`src/rtl/mem_pkg.sv`:
```
// Shared types and default sizing for the mem_access load/store unit.
package mem_pkg;

   localparam int DEF_DATA_W    = 16;
   localparam int DEF_ADDR_W    = 16;
   localparam int DEF_MEM_DEPTH = 64;

   typedef enum logic [1:0] {
      ST_IDLE    = 2'd0,
      ST_ISSUE   = 2'd1,
      ST_CAPTURE = 2'd2,
      ST_RESP    = 2'd3
   } state_e;

   function automatic bit is_pow2(input int v);
      return (v > 0) && ((v & (v - 1)) == 0);
   endfunction

endpackage

```
`src/rtl/mem_access.sv`:
```
// Single-request load/store unit in front of a synchronous-read RAM.
// Optional macro MEM_ACCESS_RANGE_CHK_EN: reject addresses >= MEM_DEPTH with resp_err.
module mem_access
   import mem_pkg::*;
#(
   parameter int DATA_W    = DEF_DATA_W,
   parameter int ADDR_W    = DEF_ADDR_W,
   parameter int MEM_DEPTH = DEF_MEM_DEPTH
) (
   input  logic              clk,
   input  logic              reset_n,
   input  logic              req_valid,
   output logic              req_ready,
   input  logic              req_write,
   input  logic [ADDR_W-1:0] req_addr,
   input  logic [DATA_W-1:0] req_wdata,
   output logic              resp_valid,
   input  logic              resp_ready,
   output logic [DATA_W-1:0] resp_rdata,
   output logic              resp_err,
   output logic              ram_enable,
   output logic              ram_write,
   output logic [ADDR_W-1:0] ram_addr,
   output logic [DATA_W-1:0] ram_wdata,
   input  logic [DATA_W-1:0] ram_rdata
);

   if (!is_pow2(MEM_DEPTH)) begin : g_depth_chk
      $error("MEM_DEPTH must be a power of two");
   end

   state_e              state_q, state_d;
   logic                ram_enable_q, ram_enable_d;
   logic                ram_write_q, ram_write_d;
   logic [ADDR_W-1:0]   ram_addr_q, ram_addr_d;
   logic [DATA_W-1:0]   ram_wdata_q, ram_wdata_d;
   logic [DATA_W-1:0]   resp_rdata_q, resp_rdata_d;
   logic                resp_err_q, resp_err_d;
   logic                addr_err;

`ifdef MEM_ACCESS_RANGE_CHK_EN
   // Widened by one bit so a depth equal to 2**ADDR_W never overflows the compare.
   localparam logic [ADDR_W:0] DEPTH_L = (ADDR_W + 1)'(MEM_DEPTH);
   assign addr_err = ({1'b0, req_addr} >= DEPTH_L);
`else
   assign addr_err = 1'b0;
`endif

   always_comb begin
      state_d      = state_q;
      ram_enable_d = 1'b0;
      ram_write_d  = ram_write_q;
      ram_addr_d   = ram_addr_q;
      ram_wdata_d  = ram_wdata_q;
      resp_rdata_d = resp_rdata_q;
      resp_err_d   = resp_err_q;

      case (state_q)
         ST_IDLE: begin
            if (req_valid) begin
               if (addr_err) begin
                  state_d      = ST_RESP;
                  resp_err_d   = 1'b1;
                  resp_rdata_d = '0;
               end else begin
                  state_d      = ST_ISSUE;
                  ram_enable_d = 1'b1;
                  ram_write_d  = req_write;
                  ram_addr_d   = req_addr;
                  ram_wdata_d  = req_wdata;
                  resp_err_d   = 1'b0;
               end
            end
         end
         ST_ISSUE: begin
            ram_write_d = 1'b0;
            if (ram_write_q) begin
               state_d      = ST_RESP;
               resp_rdata_d = '0;
            end else begin
               state_d = ST_CAPTURE;
            end
         end
         // RAM read data is valid in this cycle, one edge after the read was issued.
         ST_CAPTURE: begin
            resp_rdata_d = ram_rdata;
            state_d      = ST_RESP;
         end
         ST_RESP: begin
            if (resp_ready) state_d = ST_IDLE;
         end
         default: state_d = ST_IDLE;
      endcase
   end

   always_ff @(posedge clk or negedge reset_n) begin
      if (!reset_n) begin
         state_q      <= ST_IDLE;
         ram_enable_q <= 1'b0;
         ram_write_q  <= 1'b0;
         ram_addr_q   <= '0;
         ram_wdata_q  <= '0;
         resp_rdata_q <= '0;
         resp_err_q   <= 1'b0;
      end else begin
         state_q      <= state_d;
         ram_enable_q <= ram_enable_d;
         ram_write_q  <= ram_write_d;
         ram_addr_q   <= ram_addr_d;
         ram_wdata_q  <= ram_wdata_d;
         resp_rdata_q <= resp_rdata_d;
         resp_err_q   <= resp_err_d;
      end
   end

   assign req_ready  = (state_q == ST_IDLE);
   assign resp_valid = (state_q == ST_RESP);
   assign resp_rdata = resp_rdata_q;
   assign resp_err   = resp_err_q;
   assign ram_enable = ram_enable_q;
   assign ram_write  = ram_write_q;
   assign ram_addr   = ram_addr_q;
   assign ram_wdata  = ram_wdata_q;

endmodule

```
`config.mk`:
```
export PLATFORM = asap7
export DESIGN_NAME = mem_access
export DESIGN_NICKNAME = d
export VERILOG_FILES = /design/src/rtl/mem_pkg.sv /design/src/rtl/mem_access.sv
export SDC_FILE = /design/constraint.sdc
export NUM_CORES = 1
export LEC_CHECK = 0
export BUFFER_PORTS_ARGS = -buffer_cell BUFx4_ASAP7_75t_R
export CORE_ASPECT_RATIO = 0.5
export CORE_MARGIN = 1
export CORE_UTILIZATION = 51
export CORNER = TC
export DETAILED_ROUTE_END_ITERATION = 16
export HOLD_SLACK_MARGIN = 5.0
export PLACE_DENSITY = 0.84
export SYNTH_ARGS = -nofsm -noshare
export SYNTH_HDL_FRONTEND = slang
export SYNTH_SLANG_ARGS = --single-unit
```
`constraint.sdc`:
```
# times in ps, capacitances in fF
create_clock -name clk -period 280 [get_ports clk]
set_clock_uncertainty 15 [all_clocks]
set_input_delay 42 -clock clk [delete_from_list [all_inputs] [get_ports clk]]
set_output_delay 42 -clock clk [all_outputs]
set_load 1 [all_outputs]
```
==> out/qor.yml, run 1 <==
placement:
  dp_hpwl_um: 563
  gp_congestion: 0.535
  place_ws_ps: 50.0
  placed_area_um2: 49.3
  io_buffers: 104
setup_path:
  slowest_delay_ps: 67
  startpoint_type: "register"
  worstPathArrival_ps: 313
  required_ps: 318
  crit_slowest_cell: "DFFASRHQNx1"
  crit_type: "reg2reg"
  worst_r2r_path_depth: 6
  reg2reg_from: "state_q[1]$_DFFE_PN0P_"
  r2r_slack_ps: 5
  path_cells: "BUFx3 > BUFx3 > AND3x2 > BUFx6f > NOR2x1 > AO21x2"
  path_common_cell: "BUFx3"
  endpoint_kind: "register"
  critPathMaxFanout: 64
  timing.rr.end: "ram_wdata[0]$_DFFE_PN0P_"
logic_synthesis:
  netlist_area_um2: 36.8
  synth_common_cells: "INVx1 (75), DFFASRHQNx1 (52), NOR2x1 (32), AO21x2 (27), OA21x2 (17)"
  synthAdderAreaFrac: 0
  ys.flop_type: "DFFASRHQNx1"
  synthSimpleGateAreaFrac: 0.0926
  ys_seq_area_frac: 0.535
  synth.most_common_cell: "INVx1"
  yosysWarningCount: 1
  yosysTopAreaCellShare: 0.535
  synth_comb_area_leader: "compound AO/OA/AOI/OAI gates"
  synth_compound_area_frac: 0.210
  synth_area_leaders: "DFFASRHQNx1 (54%), INVx1 (8.9%), NOR2x1 (7.6%)"
  synth_seq_cells: 52
  synthDistinctLibCells: 22
  syn_avg_cell_area_um2: 0.142
  synthXorXnorAreaFrac: 0
  synthArstFlopShare: 1.00
  synthCells: 260
  yosys.area.top_type: "DFFASRHQNx1"
finish:
  drive_gt1_frac: 0.481
  final_cell_area_um2: 53.8
  post-route-util: 0.792
  nFillCells: 330
  area_growth_pct: 46.1
  antennaDiodeCount: 0
  nets: 511
global_route:
  overflow: 0
  grt_pass1_wl_mm: 1.27
  grt_max_degree: 65
  grt_util_all_layers: 0.0863
  grt_pass1_vias: 2898
routing:
  drc: 0
  route.vias.total: 2940
  initialDrtViolationCount: 61
  wl_per_cell_um: 1.54
  vias_per_cell: 5.87
  ant_nets: 0
  wirelength_um: 772
  dr.pass1.iters: 2
pwr:
  p_per_area_nw_per_um2: 23500
  clkPwrFrac: 0.111
  power_frac_comb: 0.520
  swShare: 0.323
  seqPwrFrac: 0.369
  p_leak_nw: 38.5
  vdd_drop_max_v: 0.00836
  p_sw_mw: 0.408
  power_mw: 1.26
  internal_power_mw: 0.857
floorplan:
  die-area_um2: 112
  design.core.area_um2: 68.0
  num_rows: 21
  floorplan.die.width_um: 14.0
  initial_core_util: 0.542
  io_pins: 106
  chipHeight_um: 8.01
clocking:
  clock-sinks: 52
  clk_pin_slew_ps: 27
  cts_buffers: 5
  htree_num_levels: 2
  cts-root-buf: "BUFx4"
  cts_tree: "done"
  clock_path_buffers: 2
  clock_latency_ps: 58
timing:
  setup_slack_ps: 5.40
  worst_pin_slew_ps: 125
  min_period_ps: 275
  finalMaxSlewViolations: 0
  grt_setup_unrepaired: "false"
  finalSetupTns_ps: 0
  period_share: 0.981
  finalSetupViolations: 0
  slew_headroom: 0.610
  hold_viol_final: 0
  fmax_mhz: 3640
status:
  status: "completed"
worst_hold_path:
  hold_path.class: "in2async"
job:
  drv_cap: 0
power by group through the flow:
stage | sequential [mW] | clock, mW | combinational, mW
6_report | 0.467 | 0.141 | 0.657
3_5_place_dp | 0.473 | 0 | 0.637
4_1_cts | 0.466 | 0.143 | 0.653
3_3_place_gp | 0.471 | 0 | 0.627
5_1_grt | 0.474 | 0.149 | 0.687
2_1_floorplan | 0.462 | 0 | 0.416
registers in the layout, summed over array words and instances, names as in the netlist:
register	cells
resp_rdata	16
ram_wdata	16
ram_write	1
state_q	2
ram_addr	16
ram_enable	1
layer usage:
metal	GRT usage	up-vias	wire length, um
M1	-	1128	-
M2	0.164	1546	245
M3	0.176	191	377
M4	0.0382	75	81
M5	0.0480	0	67
M6	0	0	0
M7	0	-	0
worst max-delay path by stage:
stage / to / cells after the start / slack [ps] / startpoint
after floorplan: resp_rdata[10]$_DFFE_PN0P_ / 6 / 59 / state_q[0]$_DFFE_PN0P_
after global placement: resp_rdata[10]$_DFFE_PN0P_ / 5 / 54 / state_q[1]$_DFFE_PN0P_
after detailed placement: resp_rdata[8]$_DFFE_PN0P_ / 5 / 50 / state_q[1]$_DFFE_PN0P_
after CTS: req_ready / 3 / 6 / state_q[1]$_DFFE_PN0P_
after global routing: req_ready / 3 / 2 / state_q[1]$_DFFE_PN0P_
final: ram_wdata[0]$_DFFE_PN0P_ / 6 / 5 / state_q[1]$_DFFE_PN0P_
layout make-up:
class                   instances  area, um^2  share of cell area
flip-flops and latches         52        19.7               0.366
repair buffers                154        14.5               0.269
multi-input cells             107        11.1               0.207
inverters                      85        3.86              0.0718
tie cells                      53        2.32              0.0431
well taps                      42        1.22              0.0228
clock buffers                   8        1.09              0.0203
what timing repair did:
| item | CTS | global route |
|---|---|---|
| hold endpoints to repair | 86 | 6 |
| setup buffers | 1 | 1 |
| hold buffers | 38 | 6 |
| gates cloned | 0 | 0 |
| resized for setup | 0 | 2 |
| setup endpoints to repair | 1 | 2 |
cell families (layout without fill, tap and decap cells):
family | count (synthesis) | after routing
simple gates | 38 | 38
flops | 52 | 52
compound gates | 69 | 69
other cells | 2 | 53
buf+inv | 99 | 247
worst max-delay path, delay by kind of cell, from the launching register on:
family | cells | cell delay (ps)
buffers and inverters | 3 | 80
DFF | 1 | 67
and+or+nand+nor | 2 | 53
AOI/OAI and AO/OA | 1 | 29
layout by cell type, fill, tap and decap left out:
master,synthesis,routed
BUFx10,0,2
AO21x2,27,27
AO21x1,6,6
INVx2,10,10
BUFx3,4,4
BUFx8,0,1
AOI21x1,1,1
NOR2x1,32,32
BUFx2,3,44
BUFx6f,2,2
INVx1,75,75
DFFASRHQNx1,52,52
BUFx4,0,109
NOR2x2,1,1
AOI22x1,1,1
OA21x2,17,17
AO221x1,16,16
TIELOx1,1,1
AND2x2,3,3
AO32x1,1,1
TIEHIx1,1,52
OR4x1,1,1
AND3x2,1,1
stage by stage:
stage                     hold slack (ps)  cells
after CTS                            6.82    494
after global routing                 5.60    501
after floorplan                      5.84    311
after global placement               48.0    447
final                                7.15    501
after detailed placement             48.0    447
Note: power is estimated with default switching activity, not from simulation.
==> run 2, diff against run 1 <==
Settings changed: CORE_UTILIZATION 51 to 52, CTS_BUF_LIST from default to BUFx4_ASAP7_75t_R, PLACE_DENSITY 0.84 to default, PLACE_DENSITY_LB_ADDON from default to 0.05, SLEW_MARGIN from default to 30.
==> run 2 against run 1 <==
Compared with the run above: cell count down 1.6%; fmax up 0.20%; routed wire length shrank 0.78%; total power decreased by 4.0%; first-iteration DRC count grew 9.8%; register-to-register slack improved by 2 ps; worst setup slack gained 0.55 ps; sequential share of layout area up 0.70 points; count of clock-buffer cells in the layout is 3 lower; clock power fell by 28%; highest routed layer unchanged.
==> out/qor.yml, run 2 (synthesis results as in run 1) <==
setup_path:
  startpoint_type: "register"  # unchanged
  crit_type: "reg2out"  # was reg2reg
  reg2reg_from: "state_q[1]$_DFFE_PN0P_"  # unchanged
  crit_end: "resp_valid"  # was ram_wdata[0]$_DFFE_PN0P_
  r2r_slack_ps: 7  # was 5 ps
  critPathMaxFanout: 17  # was 64
  worst_r2r_path_depth: 5  # was 6
  worstPathArrival_ps: 217  # was 313 ps
  required_ps: 223  # was 318 ps
  crit_start: "state_q[1]$_DFFE_PN0P_"  # unchanged
  endpoint_kind: "output pin"  # was register
  timing.rr.end: "ram_addr[9]$_DFFE_PN0P_"  # was ram_wdata[0]$_DFFE_PN0P_
pwr:
  vdd_drop_max_v: 0.00837  # was 0.00836 V
  power_mw: 1.21  # was 1.26 mW
  p_per_area_nw_per_um2: 23000  # was 23500 nW/um^2
  p_leak_nw: 37.2  # was 38.5 nW
clocking:
  cts_tree: "done"  # unchanged
  clock_latency_ps: 59  # was 58 ps
  clock-sinks: 52  # unchanged
  cts-root-buf: "BUFx4"  # unchanged
  clock_path_buffers: 2  # unchanged
  clk_pin_slew_ps: 27  # about the same
  cts_buffers: 5  # unchanged
  htree_num_levels: 2  # unchanged
global_route:
  grt_max_degree: 65  # unchanged
  grt_util_all_layers: 0.0889  # was 0.0863
  overflow: 0  # unchanged
  grt_pass1_vias: 2777  # was 2898
  grt_pass1_wl_mm: 1.24  # was 1.27 mm
routing:
  wl_per_cell_um: 1.55  # was 1.54 um
  vias_per_cell: 5.79  # was 5.87
  drc: 0  # unchanged
  initialDrtViolationCount: 67  # was 61
  ant_nets: 0  # unchanged
  dr.pass1.iters: 3  # was 2
  wirelength_um: 766  # was 772 um
  route.vias.total: 2854  # was 2940
timing:
  slew_headroom: 0.527  # was 0.610
  hold_viol_final: 0  # unchanged
  period_share: 0.979  # was 0.981
  finalSetupTns_ps: 0  # unchanged
  finalMaxSlewViolations: 0  # unchanged
  min_period_ps: 274  # was 275 ps
  worst_pin_slew_ps: 151  # was 125 ps
  fmax_mhz: 3650  # was 3640 MHz
  grt_setup_unrepaired: "false"  # unchanged
  finalSetupViolations: 0  # unchanged
  setup_slack_ps: 5.95  # was 5.40 ps
finish:
  nets: 504  # was 511
  area_growth_pct: 43.4  # was 46.1%
  antennaDiodeCount: 0  # unchanged
  layout.cells.non_filler: 493  # was 501
  drive_gt1_frac: 0.472  # was 0.481
  most-common-layout-cells: "BUFx4 (109), INVx1 (75), DFFASRHQNx1 (52), TIEHIx1 (52), BUFx2 (39)"  # was BUFx4 (109), INVx1 (75), DFFASRHQNx1 (52), TIEHIx1 (52), BUFx2 (44)
  final_common_cell: "BUFx4"  # unchanged
floorplan:
  io_pins: 106  # unchanged
  die-area_um2: 111  # was 112 um^2
  initial_core_util: 0.549  # was 0.542
  design.core.area_um2: 67.1  # was 68.0 um^2
  chipHeight_um: 7.95  # was 8.01 um
  floorplan.die.width_um: 13.9  # was 14.0 um
  num_rows: 21  # unchanged
worst_hold_path:
  hold_path.class: "in2reg"  # was in2async
placement:
  dp_cells: 446  # was 447
  gp_congestion: 0.534  # was 0.535
  io_buffers: 104  # unchanged
  dp_hpwl_um: 548  # was 563 um
  place_ws_ps: 44.7  # was 50.0 ps
status:
  status: "completed"  # unchanged
job:
  drv_cap: 0  # unchanged
run 2: cell count changes in the layout (fill, tap and decap cells not counted), sizes merged:
cell and change:
BUF -10, INV +2
run 2: metrics by stage:
step,cell area (um^2),utilization,hold WS [ps]
6_report,52.8,0.788,7.79
5_1_grt,52.8,0.788,5.36
4_1_cts,52.7,0.786,6.17
3_5_place_dp,49.2,0.734,48.6
3_3_place_gp,49.2,0.734,47.9
2_1_floorplan,39.1,-,5.84
run 2: worst max-delay path, stage by stage (launching register included):
cell         delay (ps)
DFFASRHQNx1          69
BUFx6f               30
NOR2x1               25
BUFx4                32
run 2: worst min path at each step:
stage / depth (start not counted) / to / from
2_1_floorplan: 0 / ram_addr[0]$_DFFE_PN0P_ / reset_n
3_3_place_gp: 2 / state_q[0]$_DFFE_PN0P_ / resp_ready
3_5_place_dp: 2 / state_q[0]$_DFFE_PN0P_ / resp_ready
4_1_cts: 4 / resp_rdata[15]$_DFFE_PN0P_ / ram_rdata[15]
5_1_grt: 4 / resp_rdata[0]$_DFFE_PN0P_ / ram_rdata[0]
6_report: 4 / resp_rdata[2]$_DFFE_PN0P_ / ram_rdata[2]
run 2: per-layer routing:
metal / routed length [um] / up-vias / global-route usage
M3: 363 / 197 / 0.179
M5: 50 / 0 / 0.0381
M7: 0 / - / 0
M2: 269 / 1478 / 0.182
M6: 0 / 0 / 0
M4: 83 / 66 / 0.0403
M1: - / 1113 / -
run 2: cell type report:
type / count / area (um^2)
flip-flops and latches: 52 / 19.7
fillers: 330 / 14.2
repair buffers: 147 / 13.9
multi-input cells: 107 / 11.1
inverters: 85 / 3.86
tie cells: 53 / 2.32
well taps: 42 / 1.22
clock buffers: 5 / 0.510
clock inverters: 2 / 0.117
run 2: repair_timing:
action                                  CTS  global route
endpoints found under the setup margin    2             2
endpoints found under the hold margin    86             1
hold buffers                             38             1
gates resized for setup                   1             2
setup buffers                             1             0
run 2: power breakdown:
part | switching [mW] | leakage, nW | internal, mW
registers | 0.0847 | 9.13 | 0.383
logic | 0.252 | 27.4 | 0.394
clock network | 0.0664 | 0.699 | 0.0346
total | 0.403 | 37.2 | 0.812
